### config.mk
export PLATFORM = ihp-sg13g2
export DESIGN_NAME = lcd_timing_gen
export DESIGN_NICKNAME = d
export VERILOG_FILES = /design/src/rtl/lcd_timing_pkg.sv /design/src/rtl/lcd_timing_gen_pixel_clk_div.sv /design/src/rtl/lcd_timing_gen.sv
export SDC_FILE = /design/constraint.sdc
export NUM_CORES = 1
export LEC_CHECK = 0
export ABC_AREA = 0
export CORE_MARGIN = 20
export CORE_UTILIZATION = 40
export CTS_CLUSTER_DIAMETER = 30
export CTS_CLUSTER_SIZE = 8
export DETAILED_ROUTE_END_ITERATION = 7
export DONT_BUFFER_PORTS = 1
export GPL_TIMING_DRIVEN = 1
export REMOVE_ABC_BUFFERS = 1
export SLEW_MARGIN = 30
export SYNTH_ARGS = -nofsm -noshare
export SYNTH_HDL_FRONTEND = slang
export SYNTH_HIERARCHICAL = 1
export SYNTH_SLANG_ARGS = --single-unit
### constraint.sdc
create_clock -name clock -period 1.8 [get_ports clock]
set_input_delay 0.27 -clock clock [delete_from_list [all_inputs] [get_ports clock]]
set_output_delay 0.27 -clock clock [all_outputs]
set_load 0.05 [all_outputs]
### src/rtl/lcd_timing_pkg.sv
// rtl/lcd_timing_pkg.sv - shared timing constants and helpers for the 480x272 LCD raster
package lcd_timing_pkg;

  localparam int CLK_DIV_DEF  = 3;
  localparam int H_ACTIVE_DEF = 480;
  localparam int H_FRONT_DEF  = 8;
  localparam int H_SYNC_DEF   = 4;
  localparam int H_BACK_DEF   = 43;
  localparam int V_ACTIVE_DEF = 272;
  localparam int V_FRONT_DEF  = 8;
  localparam int V_SYNC_DEF   = 4;
  localparam int V_BACK_DEF   = 12;

  localparam int HCNT_W  = 10;
  localparam int VCNT_W  = 9;
  localparam int PHASE_W = 4;

  function automatic int span_total(input int active, input int front,
                                    input int sync, input int back);
    return active + front + sync + back;
  endfunction

  function automatic int sync_first(input int active, input int front);
    return active + front;
  endfunction

  function automatic int sync_last(input int active, input int front, input int sync);
    return active + front + sync - 1;
  endfunction

  localparam int H_TOTAL = span_total(H_ACTIVE_DEF, H_FRONT_DEF, H_SYNC_DEF, H_BACK_DEF);
  localparam int V_TOTAL = span_total(V_ACTIVE_DEF, V_FRONT_DEF, V_SYNC_DEF, V_BACK_DEF);

endpackage

### src/rtl/lcd_timing_gen_pixel_clk_div.sv
// rtl/lcd_timing_gen_pixel_clk_div.sv - phase counter producing pixel strobe and panel clock
module pixel_clk_div
  import lcd_timing_pkg::*;
#(
  parameter int CLK_DIV = CLK_DIV_DEF
) (
  input  logic clock,
  input  logic reset,
  output logic tick,
  output logic pixel_en,
  output logic lcd_clk
);

  localparam logic [PHASE_W-1:0] PHASE_LAST = PHASE_W'(CLK_DIV - 1);

  logic [PHASE_W-1:0] phase;

  // >= so a corrupted phase still wraps on the next clock
  assign tick = (phase >= PHASE_LAST);

  always_ff @(posedge clock or negedge reset) begin
    if (!reset) begin
      phase    <= '0;
      pixel_en <= 1'b0;
      lcd_clk  <= 1'b0;
    end else begin
      phase    <= tick ? '0 : phase + 1'b1;
      pixel_en <= tick;
      lcd_clk  <= (phase == '0);
    end
  end

endmodule

### src/rtl/lcd_timing_gen.sv
// rtl/lcd_timing_gen.sv - raster timing generator: sync, display enable and pixel coordinates
module lcd_timing_gen
  import lcd_timing_pkg::*;
#(
  parameter int CLK_DIV  = CLK_DIV_DEF,
  parameter int H_ACTIVE = H_ACTIVE_DEF,
  parameter int H_FRONT  = H_FRONT_DEF,
  parameter int H_SYNC   = H_SYNC_DEF,
  parameter int H_BACK   = H_BACK_DEF,
  parameter int V_ACTIVE = V_ACTIVE_DEF,
  parameter int V_FRONT  = V_FRONT_DEF,
  parameter int V_SYNC   = V_SYNC_DEF,
  parameter int V_BACK   = V_BACK_DEF
) (
  input  logic       clock,
  input  logic       reset,
  output logic       pixel_en,
  output logic       lcd_clk,
  output logic       hsync,
  output logic       vsync,
  output logic       display_on,
  output logic [8:0] x,
  output logic [8:0] y,
  output logic       frame_start
);

  localparam int LINE_TOTAL  = span_total(H_ACTIVE, H_FRONT, H_SYNC, H_BACK);
  localparam int FRAME_TOTAL = span_total(V_ACTIVE, V_FRONT, V_SYNC, V_BACK);

  localparam logic [HCNT_W-1:0] H_LAST    = HCNT_W'(LINE_TOTAL - 1);
  localparam logic [HCNT_W-1:0] H_ACT     = HCNT_W'(H_ACTIVE);
  localparam logic [HCNT_W-1:0] H_SYNC_LO = HCNT_W'(sync_first(H_ACTIVE, H_FRONT));
  localparam logic [HCNT_W-1:0] H_SYNC_HI = HCNT_W'(sync_last(H_ACTIVE, H_FRONT, H_SYNC));
  localparam logic [VCNT_W-1:0] V_LAST    = VCNT_W'(FRAME_TOTAL - 1);
  localparam logic [VCNT_W-1:0] V_ACT     = VCNT_W'(V_ACTIVE);
  localparam logic [VCNT_W-1:0] V_SYNC_LO = VCNT_W'(sync_first(V_ACTIVE, V_FRONT));
  localparam logic [VCNT_W-1:0] V_SYNC_HI = VCNT_W'(sync_last(V_ACTIVE, V_FRONT, V_SYNC));

  logic              tick;
  logic              h_wrap;
  logic              on_next;
  logic [HCNT_W-1:0] h_cnt, h_next;
  logic [VCNT_W-1:0] v_cnt, v_next;

  pixel_clk_div #(
    .CLK_DIV (CLK_DIV)
  ) u_pixel_clk_div (
    .clock    (clock),
    .reset    (reset),
    .tick     (tick),
    .pixel_en (pixel_en),
    .lcd_clk  (lcd_clk)
  );

  // Out-of-range counts fall back to 0 rather than running past the totals
  always_comb begin
    h_wrap = (h_cnt >= H_LAST);
    h_next = h_wrap ? '0 : h_cnt + 1'b1;
    v_next = v_cnt;
    if (v_cnt > V_LAST) begin
      v_next = '0;
    end else if (h_wrap) begin
      v_next = (v_cnt == V_LAST) ? '0 : v_cnt + 1'b1;
    end
    on_next = (h_next < H_ACT) && (v_next < V_ACT);
  end

  // Outputs decode the next counter values so they land with the counter update
  always_ff @(posedge clock or negedge reset) begin
    if (!reset) begin
      h_cnt       <= '0;
      v_cnt       <= '0;
      hsync       <= 1'b1;
      vsync       <= 1'b1;
      display_on  <= 1'b0;
      x           <= '0;
      y           <= '0;
      frame_start <= 1'b0;
    end else begin
      frame_start <= 1'b0;
      if (tick) begin
        h_cnt       <= h_next;
        v_cnt       <= v_next;
        hsync       <= !((h_next >= H_SYNC_LO) && (h_next <= H_SYNC_HI));
        vsync       <= !((v_next >= V_SYNC_LO) && (v_next <= V_SYNC_HI));
        display_on  <= on_next;
        x           <= on_next ? h_next[8:0] : '0;
        y           <= on_next ? v_next[8:0] : '0;
        frame_start <= (h_next == '0) && (v_next == '0);
      end
    end
  end

endmodule
# Yosys cells after proc, flatten, opt, wreduce, memory -nomap -nowiden
# Cells that the tools add are included.
[op_classes] add_sub_neg=3 n_lt_le_gt_ge=9 n_eq_ne=1 muxes=8 n_reduce_logical=9
[ops] op="two-way mux 9 bit" n=5
[ops] op="adder 10 x 1 -> 10 bit, second input constant" n=1
[ops] op="greater-or-equal comparator 10 bit, second input constant" n=1
[ops] op="greater-or-equal comparator 10 x 9 -> 1 bit, second input constant" n=1
[ops] op="<= comparator 10 x 9 -> 1 bit, second input constant" n=1
[ops] op="logical NOT 10 bit" n=1
[ops] op="< comparator 10 x 9 -> 1 bit, second input constant" n=1
[ops] op="two-way mux 10 bit" n=1
[ops] op="adder 9 x 1 -> 9 bit, second input constant" n=1
[ops] op="== test 9 bit, second input constant" n=1
[ops] op="greater-or-equal comparator 9 bit, second input constant" n=1
[ops] op="> comparator 9 bit, second input constant" n=1
[ops] op="<= comparator 9 bit, second input constant" n=1
[ops] op="logical NOT 9 bit" n=1
[ops] op="< comparator 9 bit, second input constant" n=1
[ops] op="adder 4 x 1 -> 4 bit, second input constant" n=1
[ops] op="greater-or-equal comparator 4 x 2 -> 1 bit, second input constant" n=1
[ops] op="logical AND 1 bit" n=4
[ops] op="logical NOT 4 bit" n=1
[ops] op="two-way mux 4 bit" n=1
[ops] op="logical NOT 1 bit" n=2
[ops] op="two-way mux 1 bit" n=1
[word_totals] register_bits=47 input_bits=2 output_inout_bits=24 word_cells=41

# Logic depth before layout (Yosys ltp)
# Gate-level depths: netlist of the first run.
[depth] depth_word=7 depth_mapped=9

# Modules after synthesis
# The synthesis of the first run kept the hierarchy.
[by_module_without_submodules] mod="lcd_timing_gen" n_inst=1 cells_each=255 area_per_inst_um2=4011.4 seq_area_each_um2=2008.5
[by_module_without_submodules] mod="pixel_clk_div" n_inst=1 cells_each=6 area_per_inst_um2=174.2 seq_area_each_um2=147.0

# Worst setup path before layout of the first run
# OpenSTA, ideal clock, no wires.
[synth_timing] kind="reg-to-reg" from="reg h_cnt[6]" to="reg x[0]" setup_time_ps=122 arrival_time_ps=1196 slack_ps=483 stages_incl_launch_ff=10 n_path_buf=3 period_less_slack_ps=1317 cell_sequence="dfrbpq_1 or4_1 a22oi_1 buf_4 o21ai_1 a21o_1 a22oi_1 buf_4 buf_8 o21ai_1"
[synth_via] elab_chain_cells=6
[synth_rtl] element="from (decl)" line="lcd_timing_gen.sv:42" source="logic [HCNT_W-1:0] h_cnt, h_next;"
[synth_rtl] element="from (signal assigned)" line="lcd_timing_gen.sv:82" source="h_cnt <= h_next;"
[synth_rtl] element="greater-or-equal comparator 10 bit" line="lcd_timing_gen.sv:57" source="h_wrap = (h_cnt >= H_LAST);"
[synth_rtl] element="two-way mux 9 bit" line="lcd_timing_gen.sv:62" source="end else if (h_wrap) begin"
[synth_rtl] element="two-way mux 9 bit" line="lcd_timing_gen.sv:60" source="if (v_cnt > V_LAST) begin"
[synth_rtl] element="< comparator 9 bit" line="lcd_timing_gen.sv:65" source="on_next = (h_next < H_ACT) && (v_next < V_ACT);"
[synth_rtl] element="logical AND 1 bit" line="lcd_timing_gen.sv:65"
[synth_rtl] element="two-way mux 9 bit (*)" line="lcd_timing_gen.sv:87" source="x <= on_next ? h_next[8:0] : '0;"
[synth_rtl] element="to (signal assigned)" line="lcd_timing_gen.sv:87"
[synth_rtl] element="to (decl)" line="lcd_timing_gen.sv:22" source="output logic [8:0] x,"
# Mark *: on every way between the ends. The rest lies on a longest branch, timed or not.
# A chain may end at the register's enable or synchronous reset.

# Final worst setup path of the first run
[layout_timing] from="reg h_cnt[8]" to="reg display_on"
[layout_via] elab_chain_cells=5
[layout_rtl] element="greater-or-equal comparator 10 bit" line="lcd_timing_gen.sv:57"
[layout_rtl] element="two-way mux 9 bit" line="lcd_timing_gen.sv:62"
[layout_rtl] element="two-way mux 9 bit" line="lcd_timing_gen.sv:60"
[layout_rtl] element="< comparator 9 bit" line="lcd_timing_gen.sv:65"
[layout_rtl] element="logical AND 1 bit (*)" line="lcd_timing_gen.sv:65"
[layout_rtl] element="to (signal assigned)" line="lcd_timing_gen.sv:86" source="display_on <= on_next;"
[layout_rtl] element="to (decl)" line="lcd_timing_gen.sv:21" source="output logic display_on,"
# Marked as above.

==> results of run 1 <==
==> registers in the layout, indices dropped and copies added, names as in the netlist <==
| signal | flops |
|---|---|
| v_cnt | 9 |
| hsync | 1 |
| display_on | 1 |
| u_pixel_clk_div/pixel_en | 1 |
| frame_start | 1 |
| y | 9 |
| h_cnt | 10 |
| u_pixel_clk_div/phase | 2 |
| vsync | 1 |
| x | 9 |
==> where the power goes <==
part	total, mW	switching (mW)	internal (mW)
combinational	0.0000244	0	0
sequential	1.31	0	1.31
clock	0.422	0.231	0.191
total	1.73	0.231	1.50
==> worst max-delay path: stages, from the launching register on <==
cell	delay, ns
dfrbpq_1	0.22
or4_1	0.19
a22oi_1	0.20
buf_1	0.20
and3_1	0.14
a221oi_1	0.04
a22oi_1	0.22
buf_2	0.18
o21ai_1	0.08
==> cell usage after synthesis <==
library cell	number
a21o_1	12
a21oi_1	6
a221oi_1	1
a22oi_1	5
and2_1	3
and3_1	2
buf_1	8
buf_2	1
buf_4	2
buf_8	1
dfrbpq_1	44
inv_1	17
mux2_1	3
nand2_1	41
nand2b_1	4
nand3_1	13
nand3b_1	3
nand4_1	5
nor2_1	14
nor2b_2	1
nor3_1	11
nor4_1	1
o21ai_1	41
or2_1	3
or3_1	5
or4_1	2
xnor2_1	11
xor2_1	1
==> per-stage QoR <==
step	hold WS [ns]	total power, mW	setup slack (ns)	setup TNS [ns]
detailed placement	0.277	1.32	0.191	0
finish	0.131	1.73	0.185	0
CTS	0.144	1.73	0.173	0
global route	0.129	1.77	0.0547	0
global placement	0.272	1.32	0.272	0
floorplan	0.263	1.32	-0.179	-2.78
==> routing by layer <==
metal	up-vias	routed length, um
Metal5	-	0
Metal4	0	132
Metal3	26	3490
Metal2	845	3840
Metal1	961	-
==> area by class of cell <==
type	instances	area, um2	area share [%]
timing repair buffer	18	134	3.08
inverter	17	92.5	2.13
clock buffer	9	131	3.00
multi-input combinational	188	1820	41.8
clock inverter	4	21.8	0.500
sequential	44	2160	49.5
==> kinds of logic (layout without fill, tap and decap cells) <==
kind of cell | Yosys count | count (layout) | synth area share (%)
xor gates and xnor gates | 12 | 12 | 4.16
buffers and inverters | 29 | 48 | 5.07
AOI/OAI and AO/OA | 65 | 65 | 15.5
DFF | 44 | 44 | 51.5
muxes | 3 | 3 | 1.30
and+or+nand+nor | 108 | 108 | 22.5
==> final timing paths <==
kind	to	slack (ns)	depth (start not counted)
min in group clock	vsync$_DFFE_PN1P_	0.29	2
worst min register to register	vsync$_DFFE_PN1P_	0.29	2
worst max register to register	display_on$_DFFE_PN0P_	0.18	8
max in group asynchronous	frame_start$_DFF_PN0_	1.63	0
worst min-delay path	h_cnt[5]$_DFFE_PN0P_	0.13	0
worst max-delay path	display_on$_DFFE_PN0P_	0.18	8
==> results.md, run 1 <==
- Status: completed
- Global-route track usage on Metal3: under 10%
- Library cell occupying the most area in the post-synthesis netlist: dfrbpq_1
- Placed inst area: 0.00420 mm2
- ANT cells: 0
- Sort of element at the start of the critical path: flip-flop
- IO buf count: 0
- Effective utilization at floorplan: roughly two fifths
- H-tree depth: 3
- Actual transition at the worst max-transition pin: roughly 0.26 ns
- GRT Max-Usage Layer: Metal2
- RePlAce Congestion: 0.471
- Core area: between 0.01 and 0.015 mm2
- Post-synthesis register bit count: 44
- Rows: 26
- CTS clock-pin slew for the worst setup and hold paths: about 0.050 ns
- Largest cells by area after synthesis: dfrbpq_1 (51%), o21ai_1 (8.9%), nand2_1 (7.1%), xnor2_1 (3.8%), a21o_1 (3.6%)
- GRT Total Usage: around 5.2%
- Latest clock arrival within the worst-skew pair: 0.24 ns
- TritonCTS buffer count: 9
- Area of the die: a little over 0.02 mm2
- Start point of the critical path: h_cnt[8]$_DFFE_PN0P_
- Standby leakage power: between 300 and 400 nW
- Post-CTS setup buffer count: 0
- Post-detailed-placement half-perimeter wirelength: roughly 5.4 mm
- RSZ-0062 raised after global routing: false
- Well-tap cell count: 0
- Total of warnings raised by yosys: 4
- Clock sinks: between 40 and 50
- Number of nets in the final layout: 280
- Area growth syn-to-layout: 3.99%
- WL final: 7.46 mm
- Post-route fraction of the period consumed by the critical path: between 80% and 90%
- Antenna-violating nets left: 0
- Count of distinct cell types in the synthesized netlist: 28
- Initial antenna violation count: 0
- Detailed-route DRC error count: 0
- Number of cells after detailed placement: around 270
- Endpoint type of the worst setup path: flip-flop
- Total via count after detailed routing: approximately 1,800
- CTS tree: done
- Wire length of the first global-routing pass: ~12 mm
- Most common cell after layout, fill and taps aside: dfrbpq_1
- Power density relative to cell area: between 300 and 400 mW/mm2
- Number of cells produced by synthesis: 261
- Worst supply voltage drop on vdd: ~0.0028 V
- Overall die height: around 140 um
- Design area: between 0.004 and 0.005 mm2
- Register area share after synthesis: 51.5%
- Router iterations before antenna repair: 4
- Post-synthesis cell area: ~0.0042 mm2
- Post-layout minimum cycle time: around 1.6 ns
- Post-Route Skew: around 0.0076 ns
- Fmax: around 620 MHz
- CTS root buf: buf_4
- Share of cells above drive strength 1: around 4.3%
- Maximum fanout along the worst path: 8
- Reg2reg start: h_cnt[8]$_DFFE_PN0P_
- GR Util Metal2: 13.2%
- Overall die width: roughly 140 um
- Worst hold path class: in -> async
- Synth top area share: 51.5%
- Final hold viol count: 0
- Data arrival time at the worst-slack endpoint: around 1.7 ns
- Utilization after layout: between 40 and 50%
- Filler Cells Inserted: 628
- Max-slew headroom at the worst pin: between 80% and 90%
- Post-CTS resize count: 0
- Maximum number of pins on one net before global-route repair: 45
- Remaining Overflow, GRT: 0
- DR vias/cell: 6.54
- Average detailed-routed wire length per instance: approximately 27 um
- Setup Crit Path Kind: reg -> reg
- Endpoint required time on the critical path: around 1.9 ns
- Ports: 26
- Count of hold-fix buffers inserted at cts: 0
- Post-route non-filler standard cell count: 280
- Final count of pins violating max slew: 0
- Number of global-route vias before repair: 1,866
- DRC violation total after the first TritonRoute iteration: between 100 and 150
- Setup-failing EPs final: 0
- Max-cap violations: 0
- Syn avg cell area: approximately 16 um2
- Number of max-fanout violations in the final report: 0
- Metal4 layer usage reported by global route: 0%
- Maximum buffer depth of the clock tree: 2
- Leading cell types in the layout, fill and taps excluded: dfrbpq_1 (44), nand2_1 (41), o21ai_1 (41)
Power figures use the tool's default switching activity.
==> inputs of run 2 (changes only) <==
- ABC_AREA: 0 -> 1
- ABC_CLOCK_PERIOD_IN_PS: default -> 1800
==> results.md, run 2 <==
- Post-detailed-placement half-perimeter wirelength: 4.89 mm (-9.2%)
- Placed inst area: 0.00405 mm2 (-3.7%)
- CTS clock-pin slew for the worst setup and hold paths: 0.05 ns (about the same)
- Count of hold-fix buffers inserted at cts: 0 (unchanged)
- DR vias/cell: 6.09 (-6.9%)
- Antenna-violating nets left: 0 (unchanged)
- CTS root buf: buf_4
- Slack of the worst reg-to-reg path: 0.16 ns (-0.03 ns)
- Status: completed
- CP max-delay cell: dfrbpq_1
- Count of distinct cell types in the synthesized netlist: 24 (-14%)
- Worst hold margin: 0.137 ns (+0.00692 ns)
- H-tree depth: 3 (unchanged)
- Area fraction in compound gates after synthesis: 6.92% (-8.5 points)
- Wire length of the first global-routing pass: 10.4 mm (-11%)
- Post-Route Skew: 0.00579 ns (-0.00184 ns)
- Critical Path Max Stage Delay: 0.25 ns (+0.03 ns)
- GRT Total Usage: 4.77% (-0.46 points)
- Design area: 0.00420 mm2 (-3.5%)
- Standby leakage power: 373 nW (+1.8%)
- Final hold viol count: 0 (unchanged)
- Metal4 routed WL: 166 um (+26%)
- Effective utilization at floorplan: 41.3% (-0.57 points)
- Metal2 routed wirelength after detailed routing: 3.39 mm (-12%)
- CTS tree: done
- RePlAce Congestion: 0.485 (+3.0%)
- Register area share after synthesis: 52.7% (+1.2 points)
- Number of nets in the final layout: 278 (-0.71%)
- Max-cap violations: 0 (unchanged)
- Number of global-route vias before repair: 1,691 (-9.4%)
- Sort of element at the start of the critical path: flip-flop
- Clock sinks: 44 (unchanged)
- Data arrival time at the worst-slack endpoint: 1.75 ns (+0.03 ns)
- Setup-failing EPs final: 0 (unchanged)
- Core area: 0.00991 mm2 (-0.94%)
- Rows: 26 (unchanged)
- Worst hold path class: in -> async
- Worst supply voltage drop on vdd: 0.00553 V (+100%)
- Well-tap cell count: 0 (unchanged)
- Share of cells above drive strength 1: 13.7% (+9.4 points)
- Fmax: 610 MHz (-1.5%)
- Post-route fraction of the period consumed by the critical path: 91.1% (+1.4 points)
- DRC violation total after the first TritonRoute iteration: 98 (-21%)
- Total of warnings raised by yosys: 4 (unchanged)
- Fraction of synthesized area in multiplexers: 0% (-1.3 points)
- Actual transition at the worst max-transition pin: 0.264 ns (+0.00917 ns)
- Initial antenna violation count: 0 (unchanged)
- Number of cells produced by synthesis: 262 (+0.38%)
- RSZ-0062 raised after global routing: false
- Latest clock arrival within the worst-skew pair: 0.23 ns (about the same)
- IO buf count: 0 (unchanged)
- Biggest register: h_cnt
- Setup slack after layout: 0.160 ns (-0.0252 ns)
- Sum of Metal3 wire segment lengths after detailed routing: 3.00 mm (-14%)
- Total power draw: 1.71 mW (-1.1%)
- Maximum fanout along the worst path: 8 (unchanged)
- Overall die height: 141 um (-0.83%)
- Flip-flop count of the largest register, all copies and words added: 10 (unchanged)
- TritonCTS buffer count: 9 (unchanged)
- Library cell occupying the most area in the post-synthesis netlist: dfrbpq_1
- Maximum buffer depth of the clock tree: 2 (unchanged)
- Setup WS pre-CTS: 0.166 ns (-0.0245 ns)
- Average detailed-routed wire length per instance: 23.6 um (-11%)
- Leading cell types in the layout, fill and taps excluded: nand2_1 (62), dfrbpq_1 (44), nand3_1 (35)
- Leading cell types by count after synthesis: nand2_1 (62), dfrbpq_1 (44), nand3_1 (35)
- WL final: 6.56 mm (-12%)
- Most common cell after layout, fill and taps aside: nand2_1
- Main combinational cell family by area after synthesis: simple AND/OR/NAND/NOR gates
- ANT cells: 0 (unchanged)
- Remaining Overflow, GRT: 0 (unchanged)
- Reg2reg start: h_cnt[3]$_DFFE_PN0P_
- Post-layout minimum cycle time: 1.64 ns (+0.0252 ns)
- Most numerous cell on the critical path: nand2_2
- Overall die width: 141 um (-0.83%)
- Post-synthesis cell area: 0.00409 mm2 (-2.3%)
- Detailed-route DRC error count: 0 (unchanged)
- Power density relative to cell area: 407 mW/mm2 (+2.5%)
- XOR/XNOR Fraction of Synth Area: 0.710% (-3.5 points)
- Syn avg cell area: 15.6 um2 (-2.7%)
- Prevailing post-synth register cell: dfrbpq_1
- Total via count after detailed routing: 1,693 (-7.6%)
- Setup Crit Path Kind: reg -> reg
- Endpoint type of the worst setup path: flip-flop
- Endpoint required time on the critical path: 1.91 ns (about the same)
- Number of max-fanout violations in the final report: 0 (unchanged)
- Maximum number of pins on one net before global-route repair: 45 (unchanged)
- Largest cells by area after synthesis: dfrbpq_1 (53%), nand2_1 (11%), nand3_1 (7.8%), a21o_1 (4.7%), nor2_1 (3.9%)
- Router iterations before antenna repair: 4 (unchanged)
- Setup TNS: 0 ns (unchanged)
- Synth top area share: 52.7% (+1.2 points)
- Share of synthesized cell area in and, or, nand and nor gates: 32.0% (+9.5 points)
- Ports: 26 (unchanged)
- Critical-path cell list: inv_8, nand2_2, nand2_2, nand2_2, nand4_1, nor3_2, nand4_1, a21oi_2, nand2_2, buf_1, nand3_1, nand2_1
- Post-synthesis register bit count: 44 (unchanged)
- Area of the die: 0.0199 mm2 (-1.7%)
- Final count of pins violating max slew: 0 (unchanged)
- Cell depth of the worst flop-to-flop path: 12 (+4)
- Area growth syn-to-layout: 2.71%
- Worst flop-to-flop path endpoint: y[1]$_DFFE_PN0P_
- Cell with the most instances after synthesis: nand2_1
- Max-slew headroom at the worst pin: 89.5% (-0.37 points)
-- run 2: cells by family (layout without fill, tap and decap cells) --
family,after synthesis,count (layout)
DFF,44,44
AOI/OAI and AO/OA,24,24
buffers and inverters,39,55
and+or+nand+nor,153,153
xor gates and xnor gates,2,2
-- run 2: worst max-delay path: cells and delay by family (launching register included) --
kind	cells	cell delay (ns)
AO/OA/AOI/OAI	1	0.17
buffers and inverters	2	0.20
flip-flops	1	0.25
AND/OR/NAND/NOR	9	0.89
-- run 2: report_power, final --
part           switching, mW  internal (mW)
combinational              0              0
clock                  0.211          0.190
sequential                 0           1.31
-- run 2: stage by stage --
step	utilization, %	std cells
2_1_floorplan	-	254
3_3_place_gp	40.8	265
3_5_place_dp	40.8	265
4_1_cts	42.4	278
5_1_grt	42.4	278
6_report	42.4	278
-- run 2: per-layer routing --
layer,track usage [%],up-vias,share of wire [%]
Metal1,-,906,-
Metal2,11.6,757,52
Metal3,7.95,30,46
Metal4,0,0,2.5
Metal5,0,-,0
-- run 2: cell type report --
type                       instances  area [um2]
timing repair buffer              11        81.6
fill                             600        5710
multi-input combinational        179        1620
sequential                        44        2160
clock inverter                     4        21.8
clock buffer                       9         131
inverter                          31         191
-- run 2: how the worst max path moves through the flow --
stage | end | from | slack, ns | cells past startpoint
floorplan | y[8]$_DFFE_PN0P_ | h_cnt[1]$_DFFE_PN0P_ | 0.45 | 12
global placement | x[1]$_DFFE_PN0P_ | h_cnt[3]$_DFFE_PN0P_ | 0.18 | 15
detailed placement | x[5]$_DFFE_PN0P_ | h_cnt[3]$_DFFE_PN0P_ | 0.17 | 15
CTS | x[1]$_DFFE_PN0P_ | h_cnt[3]$_DFFE_PN0P_ | 0.14 | 15
global route | x[0]$_DFFE_PN0P_ | h_cnt[3]$_DFFE_PN0P_ | 0.003 | 15
finish | y[1]$_DFFE_PN0P_ | h_cnt[3]$_DFFE_PN0P_ | 0.16 | 12
-- run 2: timing repair --
action                     4_1_cts  5_1_grt
setup buffers                    0        0
resized for setup                0        1
setup endpoints to repair        0        4
==> inputs of run 3 (changes only) <==
- CORE_MARGIN: 20 -> 18
- GPL_ROUTABILITY_DRIVEN: default -> 0
- SKIP_CTS_REPAIR_TIMING: default -> 1
==> results.md, run 3 (synthesis gave the netlist of run 2 again) <==
- Status: completed
- Final count of pins violating max slew: 0 (unchanged)
- RSZ-0062 raised after global routing: false
- Latest clock arrival within the worst-skew pair: 0.23 ns (about the same)
- Well-tap cell count: 0 (unchanged)
- Ports: 26 (unchanged)
- Worst flop-to-flop path endpoint: x[1]$_DFFE_PN0P_
- Reg2reg start: h_cnt[2]$_DFFE_PN0P_
- Number of nets in the final layout: 281 (+1.1%)
- Detailed-route DRC error count: 0 (unchanged)
- Data arrival time at the worst-slack endpoint: 1.71 ns (-0.04 ns)
- Rows: 26 (unchanged)
- CTS root buf: buf_4
- CTS clock-pin slew for the worst setup and hold paths: 0.05 ns (about the same)
- CTS tree: done
- IO buf count: 0 (unchanged)
- Number of max-fanout violations in the final report: 0 (unchanged)
- Filler Cells Inserted: 624 (+4.0%)
- DR vias/cell: 6.11 (+0.39%)
- Flip-flop count of the largest register, all copies and words added: 10 (unchanged)
- Effective utilization at floorplan: 41.3% (unchanged)
- WL final: 6.43 mm (-2.0%)
- Maximum buffer depth of the clock tree: 2 (unchanged)
- Placed inst area: 0.00405 mm2 (+0.18%)
- Worst supply voltage drop on vdd: 0.00306 V (-45%)
- Post-detailed-placement half-perimeter wirelength: 4.62 mm (-5.5%)
- ANT cells: 0 (unchanged)
- Fmax: 629 MHz (+3.2%)
- Biggest register: h_cnt
- Average detailed-routed wire length per instance: 22.9 um (-3.0%)
- Post-layout minimum cycle time: 1.59 ns (-0.0514 ns)
- Setup Crit Path Kind: reg -> reg
- Area of the die: 0.0188 mm2 (-5.6%)
- Worst hold path class: in -> async
- Design area: 0.00423 mm2 (+0.65%)
- Area growth syn-to-layout: 3.37%
- Post-route fraction of the period consumed by the critical path: 88.3% (-2.9 points)
- Leading cell types in the layout, fill and taps excluded: nand2_1 (62), dfrbpq_1 (44), nand3_1 (35)
- Number of global-route vias before repair: 1,841 (+8.9%)
- Actual transition at the worst max-transition pin: 0.260 ns (-0.00426 ns)
- Router iterations before antenna repair: 4 (unchanged)
- Endpoint type of the worst setup path: flip-flop
- DRC violation total after the first TritonRoute iteration: 111 (+13%)
- Sort of element at the start of the critical path: flip-flop
- Setup-failing EPs final: 0 (unchanged)
- Post-Route Skew: 0.00506 ns (-0.000735 ns)
- Standby leakage power: 369 nW (-1.2%)
- Power density relative to cell area: 406 mW/mm2 (-0.22%)
- Total via count after detailed routing: 1,718 (+1.5%)
- TritonCTS buffer count: 9 (unchanged)
- Antenna-violating nets left: 0 (unchanged)
- Core area: 0.00991 mm2 (unchanged)
- Maximum fanout along the worst path: 8 (unchanged)
- Max-slew headroom at the worst pin: 89.6% (+0.17 points)
- Setup TNS: 0 ns (unchanged)
- Wire length of the first global-routing pass: 10.6 mm (+1.4%)
- Most common cell after layout, fill and taps aside: nand2_1
- Clock sinks: 44 (unchanged)
- Maximum number of pins on one net before global-route repair: 45 (unchanged)
- Slack of the worst reg-to-reg path: 0.21 ns (+0.05 ns)
- Share of cells above drive strength 1: 13.5% (-0.15 points)
- Final hold viol count: 0 (unchanged)
- Cell depth of the worst flop-to-flop path: 15 (+3)
- Initial antenna violation count: 0 (unchanged)
- Max-cap violations: 0 (unchanged)
- Endpoint required time on the critical path: 1.92 ns (about the same)
- H-tree depth: 3 (unchanged)
- Remaining Overflow, GRT: 0 (unchanged)
- Overall die height: 137 um (-2.8%)
- GRT Total Usage: 5.01% (+0.24 points)
- Overall die width: 137 um (-2.8%)
[run 3: changes by cell type in the layout (fill, tap and decap cells not counted), sizes merged]
cell and delta:
buf +3
[run 3: final cells by class]
cell class	instances	area, um2	area share (%)
clock buffers	9	131	3.09
flip-flops and latches	44	2160	51.0
multi-input cells	179	1620	38.3
inverters	31	191	4.51
clock inverters	4	21.8	0.515
repair buffers	14	109	2.58
[run 3: worst max-delay path by stage]
stage / from / end / slack (ns) / depth (start not counted)
5_1_grt: h_cnt[2]$_DFFE_PN0P_ / x[6]$_DFFE_PN0P_ / 0.04 / 15
3_3_place_gp: h_cnt[2]$_DFFE_PN0P_ / x[1]$_DFFE_PN0P_ / 0.23 / 15
6_report: h_cnt[2]$_DFFE_PN0P_ / x[1]$_DFFE_PN0P_ / 0.21 / 15
3_5_place_dp: h_cnt[1]$_DFFE_PN0P_ / y[8]$_DFFE_PN0P_ / 0.20 / 13
4_1_cts: h_cnt[1]$_DFFE_PN0P_ / y[8]$_DFFE_PN0P_ / 0.19 / 13
2_1_floorplan: h_cnt[1]$_DFFE_PN0P_ / y[8]$_DFFE_PN0P_ / 0.45 / 12
[run 3: routing by layer]
layer	vias to the layer above	wire, um	GRT usage (%)
Metal5	-	0	0
Metal4	0	113	0
Metal3	22	3230	9.00
Metal2	786	3080	11.3
Metal1	910	-	-
[run 3: where the power goes]
group	total (mW)	internal [mW]	switching (mW)
combinational	0.0000248	0	0
sequential	1.31	1.31	0
clock	0.409	0.190	0.219
total	1.72	1.50	0.219
[run 3: critical path, cell delays in order (launching register included)]
cell	delay (ns)
dfrbpq_1	0.23
nand2_2	0.06
nand2_2	0.04
nand2_2	0.04
nand2_2	0.04
nand3_1	0.13
nor3_2	0.13
nand3_1	0.17
nand2_1	0.06
nor2b_1	0.04
nor2_1	0.07
nand2_2	0.07
nand2_2	0.05
buf_1	0.18
nand3_1	0.11
nand2_1	0.05
[run 3: stage by stage]
| stage | total power, mW | hold slack (ns) | cells | setup slack, ns | util (%) |
|---|---|---|---|---|---|
| 6_report | 1.72 | 0.133 | 281 | 0.211 | 42.7 |
| 5_1_grt | 1.77 | 0.112 | 281 | 0.0404 | 42.7 |
| 4_1_cts | 1.73 | 0.135 | 278 | 0.194 | 42.5 |
| 3_5_place_dp | 1.32 | 0.284 | 265 | 0.203 | 40.9 |
| 3_3_place_gp | 1.32 | 0.286 | 265 | 0.232 | 40.9 |
| 2_1_floorplan | 1.32 | 0.271 | 254 | 0.455 | - |
